### src/rtl/dmem_arbiter.sv
// Round-robin arbiter sharing the 64-bit data memory between the core and loader ports.
// One request in flight: accept, memory strobe next cycle, one-cycle response after that.
module dmem_arbiter #(
  parameter int unsigned DEPTH = 1024,
  parameter int unsigned IW    = 10
) (
  input  logic          clock,
  input  logic          reset,

  input  logic          cpu_req_valid,
  output logic          cpu_req_ready,
  input  logic          cpu_req_write,
  input  logic [63:0]   cpu_req_addr,
  input  logic [63:0]   cpu_req_wdata,
  output logic          cpu_resp_valid,
  output logic [63:0]   cpu_resp_rdata,
  output logic          cpu_resp_err,

  input  logic          ld_req_valid,
  output logic          ld_req_ready,
  input  logic          ld_req_write,
  input  logic [63:0]   ld_req_addr,
  input  logic [63:0]   ld_req_wdata,
  output logic          ld_resp_valid,
  output logic [63:0]   ld_resp_rdata,
  output logic          ld_resp_err,

  output logic          mem_en,
  output logic          mem_we,
  output logic [IW-1:0] mem_index,
  output logic [63:0]   mem_wdata,
  input  logic [63:0]   mem_rdata
);

  typedef enum logic [1:0] {StIdle, StIssue, StResp} state_e;

  state_e      state_q, state_d;
  logic        last_ld_q, last_ld_d;
  logic        port_ld_q, port_ld_d;
  logic        write_q, write_d;
  logic [63:0] addr_q, addr_d;
  logic [63:0] wdata_q, wdata_d;
  logic        cpu_resp_q, cpu_resp_d;
  logic        ld_resp_q, ld_resp_d;
  logic        err_q, err_d;
  logic        rd_ok_q, rd_ok_d;

  logic        grant_cpu, grant_ld;
  logic        cpu_hs, ld_hs;
  logic        req_err;

  // On a tie the port that did not win last time is granted.
  assign grant_cpu = cpu_req_valid & (~ld_req_valid | last_ld_q);
  assign grant_ld  = ld_req_valid & (~cpu_req_valid | ~last_ld_q);

  // Readys are forced low during reset so every output reads 0 while it is held.
  assign cpu_req_ready = (state_q == StIdle) & grant_cpu & ~reset;
  assign ld_req_ready  = (state_q == StIdle) & grant_ld & ~reset;
  assign cpu_hs        = cpu_req_valid & cpu_req_ready;
  assign ld_hs         = ld_req_valid & ld_req_ready;

  assign req_err = (addr_q[2:0] != 3'b000) || ((addr_q >> 3) >= 64'(DEPTH));

  assign mem_en    = (state_q == StIssue) & ~req_err;
  assign mem_we    = mem_en & write_q;
  assign mem_index = mem_en ? addr_q[IW+2:3] : '0;
  assign mem_wdata = mem_en ? wdata_q : '0;

  assign cpu_resp_valid = cpu_resp_q;
  assign cpu_resp_err   = cpu_resp_q & err_q;
  assign cpu_resp_rdata = (cpu_resp_q & rd_ok_q) ? mem_rdata : '0;
  assign ld_resp_valid  = ld_resp_q;
  assign ld_resp_err    = ld_resp_q & err_q;
  assign ld_resp_rdata  = (ld_resp_q & rd_ok_q) ? mem_rdata : '0;

  always_comb begin
    state_d    = state_q;
    last_ld_d  = last_ld_q;
    port_ld_d  = port_ld_q;
    write_d    = write_q;
    addr_d     = addr_q;
    wdata_d    = wdata_q;
    cpu_resp_d = 1'b0;
    ld_resp_d  = 1'b0;
    err_d      = 1'b0;
    rd_ok_d    = 1'b0;
    unique case (state_q)
      StIdle: begin
        if (cpu_hs || ld_hs) begin
          port_ld_d = ld_hs;
          last_ld_d = ld_hs;
          write_d   = ld_hs ? ld_req_write : cpu_req_write;
          addr_d    = ld_hs ? ld_req_addr : cpu_req_addr;
          wdata_d   = ld_hs ? ld_req_wdata : cpu_req_wdata;
          state_d   = StIssue;
        end
      end
      StIssue: begin
        cpu_resp_d = ~port_ld_q;
        ld_resp_d  = port_ld_q;
        err_d      = req_err;
        rd_ok_d    = ~req_err & ~write_q;
        state_d    = StResp;
      end
      StResp: begin
        state_d = StIdle;
      end
      default: begin
        state_d = StIdle;
      end
    endcase
  end

  always_ff @(posedge clock or posedge reset) begin
    if (reset) begin
      state_q    <= StIdle;
      last_ld_q  <= 1'b1;
      port_ld_q  <= 1'b0;
      write_q    <= 1'b0;
      addr_q     <= '0;
      wdata_q    <= '0;
      cpu_resp_q <= 1'b0;
      ld_resp_q  <= 1'b0;
      err_q      <= 1'b0;
      rd_ok_q    <= 1'b0;
    end else begin
      state_q    <= state_d;
      last_ld_q  <= last_ld_d;
      port_ld_q  <= port_ld_d;
      write_q    <= write_d;
      addr_q     <= addr_d;
      wdata_q    <= wdata_d;
      cpu_resp_q <= cpu_resp_d;
      ld_resp_q  <= ld_resp_d;
      err_q      <= err_d;
      rd_ok_q    <= rd_ok_d;
    end
  end

endmodule

### config.mk
export PLATFORM = asap7
export DESIGN_NAME = dmem_arbiter
export DESIGN_NICKNAME = d
export VERILOG_FILES = /design/src/rtl/dmem_arbiter.sv
export SDC_FILE = /design/constraint.sdc
export NUM_CORES = 1
export LEC_CHECK = 0
export BUFFER_PORTS_ARGS = -buffer_cell BUFx2_ASAP7_75t_R
export CAP_MARGIN = 30
export CORE_UTILIZATION = 30
export CORNER = TC
export DETAILED_ROUTE_END_ITERATION = 16
export HOLD_SLACK_MARGIN = 6.0
export PLACE_DENSITY_LB_ADDON = 0.05
export SYNTH_ARGS = -nofsm -noshare
export SYNTH_HDL_FRONTEND = slang
export SYNTH_SLANG_ARGS = --single-unit
### constraint.sdc
# times in ps, capacitances in fF
create_clock -name clock -period 850 [get_ports clock]
set_input_delay 170 -clock clock [delete_from_list [all_inputs] [get_ports clock]]
set_output_delay 170 -clock clock [all_outputs]
set_load 0.5 [all_outputs]
==> out/summary.json, run 1 <==
{
  "status": {
    "outcome": "finished clean"
  },
  "die": {
    "die_h_um": 23.1,
    "ios": 536,
    "floorplan.core_area_um2": 437,
    "chipWidth_um": 23.1,
    "row_count": 77,
    "fp.dieArea_um2": 532,
    "start_util": 0.305
  },
  "setup_path": {
    "rrSetupSlack_ps": 469,
    "timing.rr.start": "addr_q[33]",
    "kind_of_start_point_of_the_critical_path": "flip-flop",
    "cp_max_fo": 56,
    "worstSetupPathType": "flip-flop to output port",
    "cp.depth": 6,
    "cp_data_arrival_time_ps": 474,
    "critical-path-max-stage-delay_ps": 104,
    "worst_r2r_path_depth": 5,
    "crit_top_cell": "AND4x1_ASAP7_75t_R",
    "timing.rr.end": "rd_ok_q",
    "timing.critical_path.from": "addr_q[59]",
    "path_cells": "AND4x1 > AND5x1 > AND4x2 > BUFx3 > AND4x1 > BUFx2",
    "cpMaxStageDelayCell": "AND4x2_ASAP7_75t_R",
    "crit_required_ps": 680,
    "setup.worst_path.end_class": "output port",
    "path_delay_family": "simple AND/OR/NAND/NOR gates",
    "critPathBufInv": 2,
    "critical_path.endpoint": "mem_wdata[6]"
  },
  "layout": {
    "fraction_of_layout_cells_with_a_size_suffix_above_1": 0.551,
    "finalNetCount": 1876,
    "antenna_cells_inserted": 0,
    "layout_overhead_on_the_synthesized_area_pct": 35.3,
    "area.sequential_um2": 51.9,
    "final_common_cell": "BUFx2_ASAP7_75t_R",
    "layout.cells.most_common_list": "536 x BUFx2_ASAP7_75t_R, 137 x DFFASRHQNx1_ASAP7_75t_R, 137 x TIEHIx1_ASAP7_75t_R, 133 x NOR2x1_ASAP7_75t_R",
    "multi_input_area_um2": 68.0,
    "n_fill_cell": 2432
  },
  "timing": {
    "number_of_hold_slack_violations_in_the_final_timing_report": 0,
    "timing.fmax_ghz": 1.55,
    "final_worst_path_cycle_share": 0.757,
    "worst_pin_slew_ps": 314,
    "fin_crit_ps": 644,
    "worst_clock_skew_ps": 5.00,
    "grt_setup_unrepaired": "false",
    "max_slew_margin": 0.0188,
    "final_max_slew_viol_count": 0,
    "aggregate_negative_setup_slack_ps": 0,
    "report.final.setup_viol": 0,
    "worst_slack_ps": 206
  },
  "detailed_routing": {
    "detailroute.via_count": 12800,
    "detail_route.first_pass.iterations": 4,
    "route.antenna.remaining_nets": 0,
    "vias_per_cell": 7.45,
    "post-route-drc-count": 0,
    "wl_per_cell_um": 3.09,
    "detailedRoute.firstIterationViolations": 294,
    "routed_wl_um": 5300
  },
  "clocking": {
    "cts.hold.buffers_added": 0,
    "root_buffer": "BUFx4_ASAP7_75t_R",
    "cts_buffers": 17,
    "cts_resized": 0,
    "tritoncts_clock_tree": "done",
    "clock_tree.buffer_depth": 2,
    "number_of_buffers_inserted_to_repair_setup_after_cts": 0,
    "numClockSinks": 137,
    "insertion_delay_ps": 85,
    "htree_levels": 4,
    "clk_pin_slew_ps": 15
  },
  "synthesis": {
    "synthesis.area_um2": 133,
    "synthesis.area_per_instance_um2": 0.138,
    "synth.top_cells.by_area": "DFFASRHQNx1_ASAP7_75t_R 39%, OA22x2_ASAP7_75t_R 14%, AO32x1_ASAP7_75t_R 11%",
    "ys_seq_elements": 137,
    "yosys_warnings": 1,
    "synth_top_area_share": 0.390,
    "post-synth-top-area-cell": "DFFASRHQNx1_ASAP7_75t_R",
    "synth_sequential_area_ratio": 0.390,
    "synth.distinct_cells": 21,
    "syn_inst": 967
  },
  "global_routing": {
    "grt_usage": 0.114,
    "via_count_of_the_first_global_routing_pass": 11800,
    "grt_first_pass_wirelength_um": 7470,
    "grt_overflow": 0,
    "grt_max_degree": 132
  },
  "power_and_ir_drop": {
    "vdd.ir_drop.worst_v": 0.00165,
    "total_leakage_power_nw": 144,
    "p_per_area_nw_per_um2": 5500
  },
  "placement": {
    "detailedPlace.worstSlack_ps": 286,
    "finalWeightedCongestion": 0.581,
    "port_buffers": 535,
    "dp_wirelength_um": 3760
  },
  "hold_path": {
    "hold_path_depth": 1,
    "min-delay-path-class": "flip-flop to flip-flop"
  },
  "flow_run": {
    "drv.max_cap_violation_count": 0
  }
}
[worst min-delay path by stage]
stage | startpoint | to | slack (ps)
floorplan | port_ld_q | port_ld_q | 58
global route | port_ld_q | port_ld_q | 61
CTS | port_ld_q | port_ld_q | 60
detailed placement | port_ld_q | port_ld_q | 60
finish | port_ld_q | port_ld_q | 61
global placement | port_ld_q | port_ld_q | 60
[registers in the layout, indices dropped and copies added (netlist names)]
name and count:
port_ld_q 1, last_ld_q 1, ld_resp_valid 1, addr_q 64
write_q 1, state_q 2, cpu_resp_valid 1, err_q 1
wdata_q 64, rd_ok_q 1
[layout make-up]
cell class	instances	share of cell area
inverter	83	0.0204
tie	137	0.0333
tap	154	0.0249
sequential	137	0.288
multi-input combinational	626	0.378
clock buffer	27	0.0287
clock inverter	3	0.00146
timing repair buffer	548	0.225
[per-stage QoR]
| stage | hold WS [ps] | total power, W | util | std cells | area [um2] |
|---|---|---|---|---|---|
| floorplan | 57.8 | 0.000723 | - | 1103 | 139 |
| global placement | 59.7 | 0.000791 | 0.400 | 1685 | 175 |
| detailed placement | 60.2 | 0.000790 | 0.400 | 1685 | 175 |
| CTS | 59.9 | 0.000992 | 0.412 | 1715 | 180 |
| global route | 61.3 | 0.00102 | 0.412 | 1715 | 180 |
| finish | 60.9 | 0.000990 | 0.412 | 1715 | 180 |
[cell usage after synthesis, drive strengths merged]
library cell    n
OA22          129
INV            83
OA21            1
AND2          129
AND5            5
OR4             1
AO32          129
DFFASRHQN     137
AOI211          1
OAI21           1
NOR2          133
TIEHI           1
AO21            1
AND4           90
BUF           120
AND3            3
NAND2           3
[routing by layer]
metal	routed length, um	vias up	share of wire	global-route usage
M7	0	-	0	0
M6	0	0	0	0
M5	409	2	0.077	0.0565
M4	651	316	0.12	0.0571
M3	2290	1050	0.43	0.207
M2	1960	6826	0.37	0.248
M1	-	4585	-	-
[cell families (layout without fill, tap and decap cells)]
| kind of cell | after synthesis | in the layout | synth area share |
|---|---|---|---|
| AOI/OAI and AO/OA | 262 | 262 | 0.258 |
| buffers and inverters | 203 | 661 | 0.0985 |
| DFF | 137 | 137 | 0.390 |
| other | 1 | 137 | 0.000329 |
| and+or+nand+nor | 364 | 364 | 0.253 |
[worst reg2reg max path, stage delays in order (launching register included)]
cell and delay, ps:
DFFASRHQNx1_ASAP7_75t_R 63, AND4x1_ASAP7_75t_R 35, AND4x1_ASAP7_75t_R 33, AND4x2_ASAP7_75t_R 92
BUFx3_ASAP7_75t_R 83, AND4x1_ASAP7_75t_R 54
[power breakdown]
part	total [W]	internal, W	switching [W]
registers	0.000410	0.000338	0.0000719
logic	0.000379	0.000201	0.000177
clock network	0.000202	0.000125	0.0000767
total	0.000990	0.000664	0.000326
(Power assumes the default switching activity.)
==> run 2, diff against run 1 <==
clock period = 611 ps   (was 850 ps; I/O delays follow)
==> out/summary.json, run 2 (synthesis results as in run 1) <==
{
  "status": {
    "outcome": "finished, violations left",
    "violated_checks": "slew limit"
  },
  "setup_path": {
    "cpMaxStageDelayCell": "AND4x2_ASAP7_75t_R",
    "critical-path-max-stage-delay": {"value": 76, "unit": "ps", "change": "-28 ps"},
    "path_cells": "AND4x1 > AND4x1 > AND4x2 > BUFx6f > AND4x2 > BUFx2",
    "cp_data_arrival_time": {"value": 448, "unit": "ps", "change": "-26 ps"},
    "crit_required": {"value": 489, "unit": "ps", "change": "-191 ps"},
    "kind_of_start_point_of_the_critical_path": "flip-flop",
    "rrSetupSlack": {"value": 226, "unit": "ps", "change": "-243 ps"},
    "cp_max_fo": {"value": 55, "change": "-1.8%"},
    "worstSetupPathType": "flip-flop to output port",
    "setup.worst_path.end_class": "output port"
  },
  "layout": {
    "post_route_cell_area": {"value": 181, "unit": "um2", "change": "+0.42%"},
    "layout_overhead_on_the_synthesized_area_pct": 35.9,
    "fraction_of_layout_cells_with_a_size_suffix_above_1": {"value": 0.552, "change": "+0.00143"},
    "antenna_cells_inserted": {"value": 0, "change": "unchanged"},
    "finalNetCount": {"value": 1880, "change": "+0.21%"},
    "layout_top_registers": "addr_q x64, wdata_q x64, state_q x2",
    "final_common_cell": "BUFx2_ASAP7_75t_R",
    "layout.cells.most_common_list": "537 x BUFx2_ASAP7_75t_R, 137 x DFFASRHQNx1_ASAP7_75t_R, 137 x TIEHIx1_ASAP7_75t_R, 133 x NOR2x1_ASAP7_75t_R",
    "layout.cells.non_filler": {"value": 1720, "change": "+0.29%"}
  },
  "die": {
    "floorplan.core_area": {"value": 437, "unit": "um2", "change": "unchanged"},
    "fp.dieArea": {"value": 532, "unit": "um2", "change": "unchanged"},
    "chipWidth": {"value": 23.1, "unit": "um", "change": "unchanged"},
    "ios": {"value": 536, "change": "unchanged"},
    "row_count": {"value": 77, "change": "unchanged"},
    "start_util": {"value": 0.305, "change": "unchanged"},
    "die_h": {"value": 23.1, "unit": "um", "change": "unchanged"}
  },
  "global_routing": {
    "via_count_of_the_first_global_routing_pass": {"value": 11700, "change": "-0.92%"},
    "grt_max_degree": {"value": 132, "change": "unchanged"},
    "grt_first_pass_wirelength": {"value": 7350, "unit": "um", "change": "-1.6%"},
    "grt_usage": {"value": 0.112, "change": "-0.00239"},
    "grt_overflow": {"value": 0, "change": "unchanged"}
  },
  "detailed_routing": {
    "routed_wl": {"value": 5160, "unit": "um", "change": "-2.7%"},
    "detailroute.via_count": {"value": 12800, "change": "-0.20%"},
    "detailedRoute.firstIterationViolations": {"value": 424, "change": "+44%"},
    "detail_route.first_pass.iterations": {"value": 4, "change": "unchanged"},
    "vias_per_cell": {"value": 7.41, "change": "-0.49%"},
    "m4WireLength": {"value": 703, "unit": "um", "change": "+8.0%"},
    "post-route-drc-count": {"value": 0, "change": "unchanged"},
    "route.antenna.remaining_nets": {"value": 0, "change": "unchanged"},
    "wl_m2": {"value": 1910, "unit": "um", "change": "-2.7%"},
    "wl_per_cell": {"value": 3.00, "unit": "um", "change": "-2.9%"},
    "route.m3.wl": {"value": 2140, "unit": "um", "change": "-6.3%"}
  },
  "clocking": {
    "tritoncts_clock_tree": "done",
    "root_buffer": "BUFx4_ASAP7_75t_R",
    "cts.hold.buffers_added": {"value": 0, "change": "unchanged"},
    "number_of_buffers_inserted_to_repair_setup_after_cts": {"value": 0, "change": "unchanged"},
    "clk_pin_slew": {"value": 15, "unit": "ps", "change": "about the same"},
    "cts_buffers": {"value": 17, "change": "unchanged"},
    "cts_resized": {"value": 0, "change": "unchanged"},
    "htree_levels": {"value": 4, "change": "unchanged"},
    "insertion_delay": {"value": 87, "unit": "ps", "change": "about the same"},
    "numClockSinks": {"value": 137, "change": "unchanged"},
    "clock_tree.buffer_depth": {"value": 2, "change": "unchanged"}
  },
  "timing": {
    "aggregate_negative_setup_slack": {"value": 0, "unit": "ps", "change": "unchanged"},
    "final.hold.worst_slack": {"value": 44.4, "unit": "ps", "change": "-16.5 ps"},
    "fin_crit_ps": 570,
    "report.final.setup_viol": {"value": 0, "change": "unchanged"},
    "max_slew_margin": {"value": -0.209, "change": "-0.228"},
    "worst_clock_skew": {"value": 6.27, "unit": "ps", "change": "+1.27 ps"},
    "final_max_slew_viol_count": {"value": 43, "change": "+43"},
    "number_of_hold_slack_violations_in_the_final_timing_report": {"value": 0, "change": "unchanged"},
    "final_worst_path_cycle_share": 0.933,
    "worst_pin_slew": {"value": 387, "unit": "ps", "change": "+72.9 ps"},
    "timing.fmax_ghz": 1.75,
    "grt_setup_unrepaired": "false"
  },
  "power_and_ir_drop": {
    "total_leakage_power": {"value": 146, "unit": "nW", "change": "+1.3%"},
    "p_per_area": {"value": 7590, "unit": "nW/um2", "change": "+38%"},
    "vdd.ir_drop.worst": {"value": 0.00227, "unit": "V", "change": "+37%"},
    "power": {"value": 0.00137, "unit": "W", "change": "+39%"}
  },
  "placement": {
    "placed_cells_incl_taps": {"value": 1688, "change": "+0.18%"},
    "finalWeightedCongestion": {"value": 0.594, "change": "+2.1%"},
    "dp_wirelength": {"value": 3730, "unit": "um", "change": "-0.76%"},
    "port_buffers": {"value": 535, "change": "unchanged"},
    "post_dp_cell_area": {"value": 175, "unit": "um2", "change": "+0.25%"}
  },
  "hold_path": {
    "min-delay-path-class": "input pin to async pin"
  },
  "flow_run": {
    "drv.max_cap_violation_count": {"value": 0, "change": "unchanged"}
  }
}
[run 2: cell count changes in the layout (fill, tap and decap cells not counted)]
| cell | delta |
|---|---|
| BUFx6f_ASAP7_75t_R | +5 |
| BUFx10_ASAP7_75t_R | -4 |
| BUFx8_ASAP7_75t_R | +2 |
| INVx3_ASAP7_75t_R | +2 |
| INVx4_ASAP7_75t_R | -2 |
| BUFx2_ASAP7_75t_R | +1 |
| BUFx24_ASAP7_75t_R | +1 |
| BUFx3_ASAP7_75t_R | -1 |
| INVx5_ASAP7_75t_R | +1 |
[run 2: power breakdown]
| part | leakage [nW] | internal, W | switching, W |
|---|---|---|---|
| combinational | 114 | 0.000281 | 0.000246 |
| sequential | 24.6 | 0.000470 | 0.000101 |
| clock | 7.60 | 0.000166 | 0.000107 |
[run 2: final timing paths]
kind,from,end,cells after the start
hold reg to reg,port_ld_q,port_ld_q,1
max in group asynchronous,reset,last_ld_q,3
setup / recovery,addr_q[35],mem_wdata[47],6
hold / removal,reset,wdata_q[10],2
setup reg to reg,state_q[1],wdata_q[49],4
min in group clock,ld_req_addr[53],addr_q[53],2
[run 2: stage by stage]
step | utilization | setup slack (ps)
global route | 0.414 | 24.2
floorplan | - | 77.2
finish | 0.414 | 40.7
detailed placement | 0.401 | 143
CTS | 0.413 | 45.4
global placement | 0.401 | 147
[run 2: layout make-up]
cell class / count / area (um2)
Clock buffer: 27 / 4.97
Tap cell: 154 / 4.49
Clock inverter: 4 / 0.335
Sequential cell: 137 / 51.9
Inverter: 83 / 3.67
Timing Repair Buffer: 552 / 41.4
Tie cell: 137 / 5.99
Fill cell: 2412 / 256
Multi-Input combinational cell: 626 / 68.0
[run 2: per-layer routing]
metal,global-route usage,up-vias
M1,-,4594
M2,0.245,6832
M3,0.190,995
M4,0.0689,328
M5,0.0559,4
M6,0,0
M7,0,-
[run 2: worst max-delay path, delay by kind of cell (launching register included)]
| kind | cells | cell delay (ps) |
|---|---|---|
| simple gates | 4 | 191 |
| flops | 1 | 62 |
| buf+inv | 2 | 65 |
==> run 3, diff against run 2 <==
GPL_TIMING_DRIVEN = 1   (was unset)
RECOVER_POWER = 25   (was unset)
==> out/summary.json, run 3 (synthesis results as in run 1) <==
{
  "power_and_ir_drop": {
    "total_leakage_power": {"value": 146, "unit": "nW", "change": "about the same"},
    "power_frac_clock": {"value": 0.199, "change": "about the same"},
    "p_per_area": {"value": 7590, "unit": "nW/um2", "change": "about the same"},
    "intPower": {"value": 0.000918, "unit": "W", "change": "about the same"},
    "p_sw_frac": {"value": 0.331, "change": "about the same"},
    "vdd.ir_drop.worst": {"value": 0.00225, "unit": "V", "change": "-0.80%"},
    "net_switching": {"value": 0.000454, "unit": "W", "change": "about the same"},
    "power.share.sequential": {"value": 0.417, "change": "about the same"},
    "p_comb_frac": {"value": 0.384, "change": "about the same"}
  },
  "status": {
    "violated_checks": "slew limit",
    "outcome": "finished, violations left"
  },
  "detailed_routing": {
    "wl_per_cell": {"value": 3.00, "unit": "um", "change": "unchanged"},
    "detailedRoute.firstIterationViolations": {"value": 424, "change": "unchanged"},
    "detail_route.first_pass.iterations": {"value": 4, "change": "unchanged"},
    "detailroute.via_count": {"value": 12800, "change": "unchanged"},
    "route.antenna.remaining_nets": {"value": 0, "change": "unchanged"},
    "post-route-drc-count": {"value": 0, "change": "unchanged"},
    "routed_wl": {"value": 5160, "unit": "um", "change": "unchanged"},
    "vias_per_cell": {"value": 7.41, "change": "unchanged"}
  },
  "layout": {
    "layout.cells.most_common_list": "539 x BUFx2_ASAP7_75t_R, 137 x DFFASRHQNx1_ASAP7_75t_R, 137 x TIEHIx1_ASAP7_75t_R, 133 x NOR2x1_ASAP7_75t_R",
    "fraction_of_layout_cells_with_a_size_suffix_above_1": {"value": 0.552, "change": "-0.000639"},
    "area.sequential": {"value": 51.9, "unit": "um2", "change": "unchanged"},
    "multi_input_area": {"value": 68.0, "unit": "um2", "change": "unchanged"},
    "layout_overhead_on_the_synthesized_area": {"value": 35.8, "unit": "%", "change": "about the same"},
    "n_fill_cell": {"value": 2411, "change": "-0.041%"},
    "antenna_cells_inserted": {"value": 0, "change": "unchanged"},
    "final_common_cell": "BUFx2_ASAP7_75t_R",
    "layout_top_registers": "addr_q x64, wdata_q x64, state_q x2",
    "finalNetCount": {"value": 1880, "change": "unchanged"}
  },
  "clocking": {
    "numClockSinks": {"value": 137, "change": "unchanged"},
    "tritoncts_clock_tree": "done",
    "clock_tree.buffer_depth": {"value": 2, "change": "unchanged"},
    "insertion_delay": {"value": 87, "unit": "ps", "change": "about the same"},
    "htree_levels": {"value": 4, "change": "unchanged"},
    "number_of_buffers_inserted_to_repair_setup_after_cts": {"value": 0, "change": "unchanged"},
    "root_buffer": "BUFx4_ASAP7_75t_R",
    "cts_resized": {"value": 0, "change": "unchanged"},
    "cts.hold.buffers_added": {"value": 0, "change": "unchanged"},
    "clk_pin_slew": {"value": 16, "unit": "ps", "change": "about the same"},
    "cts_buffers": {"value": 17, "change": "unchanged"}
  },
  "setup_path": {
    "critPathBufInv": {"value": 2, "change": "unchanged"},
    "critical-path-max-stage-delay": {"value": 76, "unit": "ps", "change": "about the same"},
    "path_cells": "AND4x1 > AND4x1 > AND4x2 > BUFx6f > AND4x2 > BUFx2",
    "setup.worst_path.end_class": "output port",
    "cpMaxStageDelayCell": "AND4x2_ASAP7_75t_R",
    "worstSetupPathType": "flip-flop to output port",
    "kind_of_start_point_of_the_critical_path": "flip-flop",
    "crit_required": {"value": 489, "unit": "ps", "change": "about the same"},
    "path_delay_family": "simple AND/OR/NAND/NOR gates",
    "cp_max_fo": {"value": 55, "change": "unchanged"},
    "cp_data_arrival_time": {"value": 448, "unit": "ps", "change": "about the same"}
  },
  "die": {
    "chipWidth": {"value": 23.1, "unit": "um", "change": "unchanged"},
    "start_util": {"value": 0.305, "change": "unchanged"},
    "row_count": {"value": 77, "change": "unchanged"},
    "floorplan.core_area": {"value": 437, "unit": "um2", "change": "unchanged"},
    "fp.dieArea": {"value": 532, "unit": "um2", "change": "unchanged"},
    "ios": {"value": 536, "change": "unchanged"},
    "die_h": {"value": 23.1, "unit": "um", "change": "unchanged"}
  },
  "timing": {
    "timing.fmax": {"value": 1.75, "unit": "GHz", "change": "about the same"},
    "final.hold.worst_slack": {"value": 58.0, "unit": "ps", "change": "+13.5 ps"},
    "max_slew_margin": {"value": -0.209, "change": "about the same"},
    "worst_clock_skew": {"value": 6.27, "unit": "ps", "change": "-0.000700 ps"},
    "worst_pin_slew": {"value": 387, "unit": "ps", "change": "+0.0110 ps"},
    "grt_setup_unrepaired": "false",
    "number_of_hold_slack_violations_in_the_final_timing_report": {"value": 0, "change": "unchanged"},
    "final_max_slew_viol_count": {"value": 43, "change": "unchanged"},
    "aggregate_negative_setup_slack": {"value": 0, "unit": "ps", "change": "unchanged"},
    "report.final.setup_viol": {"value": 0, "change": "unchanged"},
    "final_worst_path_cycle_share": {"value": 0.933, "change": "about the same"},
    "fin_crit": {"value": 570, "unit": "ps", "change": "-0.00240 ps"}
  },
  "placement": {
    "port_buffers": {"value": 535, "change": "unchanged"},
    "dp_wirelength": {"value": 3730, "unit": "um", "change": "unchanged"},
    "finalWeightedCongestion": {"value": 0.594, "change": "unchanged"}
  },
  "hold_path": {
    "min-delay-path-class": "input pin to flip-flop"
  },
  "global_routing": {
    "grt_first_pass_wirelength": {"value": 7350, "unit": "um", "change": "unchanged"},
    "grt_max_degree": {"value": 132, "change": "unchanged"},
    "via_count_of_the_first_global_routing_pass": {"value": 11700, "change": "unchanged"},
    "grt_usage": {"value": 0.112, "change": "unchanged"},
    "grt_overflow": {"value": 0, "change": "unchanged"}
  },
  "flow_run": {
    "drv.max_cap_violation_count": {"value": 0, "change": "unchanged"}
  }
}
[run 3: worst reg2reg max path, stage by stage, from the launching register on]
cell                     delay [ps]
DFFASRHQNx1_ASAP7_75t_R          81
AND4x1_ASAP7_75t_R               32
BUFx6f_ASAP7_75t_R               31
AO32x1_ASAP7_75t_R              205
OA22x2_ASAP7_75t_R               28
[run 3: cell type report]
type | count | share of cell area
Timing Repair Buffer | 552 | 0.229
Clock buffer | 27 | 0.0275
Inverter | 83 | 0.0201
Clock inverter | 4 | 0.00186
Tie cell | 137 | 0.0332
Tap cell | 154 | 0.0248
Sequential cell | 137 | 0.287
Multi-Input combinational cell | 626 | 0.376
[run 3: final timing paths]
check,endpoint,cells past startpoint,from,slack (ps)
setup / recovery,mem_wdata[47],6,addr_q[35],41
hold / removal,addr_q[53],2,ld_req_addr[53],58
setup reg to reg,wdata_q[49],4,state_q[1],226
hold reg to reg,port_ld_q,1,port_ld_q,59
max in group asynchronous,last_ld_q,3,reset,301
min in group asynchronous,wdata_q[10],2,reset,74
[run 3: layer usage]
metal	vias up	wire length (um)	share of wire	GRT usage
M1	4594	-	-	-
M2	6832	1910	0.37	0.245
M3	995	2140	0.41	0.190
M4	328	703	0.14	0.0689
M5	4	410	0.079	0.0559
M6	0	0	0	0
M7	-	0	0	0
[run 3: stage by stage]
| step | area [um2] | setup slack (ps) | power [W] | util | instances |
|---|---|---|---|---|---|
| 6_report | 181 | 40.7 | 0.00137 | 0.414 | 1720 |
| 5_1_grt | 181 | 24.2 | 0.00142 | 0.414 | 1720 |
| 4_1_cts | 180 | 45.4 | 0.00137 | 0.413 | 1719 |
| 3_5_place_dp | 175 | 143 | 0.00110 | 0.401 | 1688 |
| 3_3_place_gp | 175 | 147 | 0.00110 | 0.401 | 1688 |
| 2_1_floorplan | 139 | 77.2 | 0.00101 | - | 1103 |
[run 3: power groups by stage]
| stage | clock network, W | logic, W | registers [W] |
|---|---|---|---|
| after floorplan | 0 | 0.000442 | 0.000564 |
| after global placement | 0 | 0.000528 | 0.000576 |
| after detailed placement | 0 | 0.000522 | 0.000578 |
| after CTS | 0.000278 | 0.000524 | 0.000572 |
| after global routing | 0.000287 | 0.000554 | 0.000582 |
| final | 0.000273 | 0.000527 | 0.000571 |
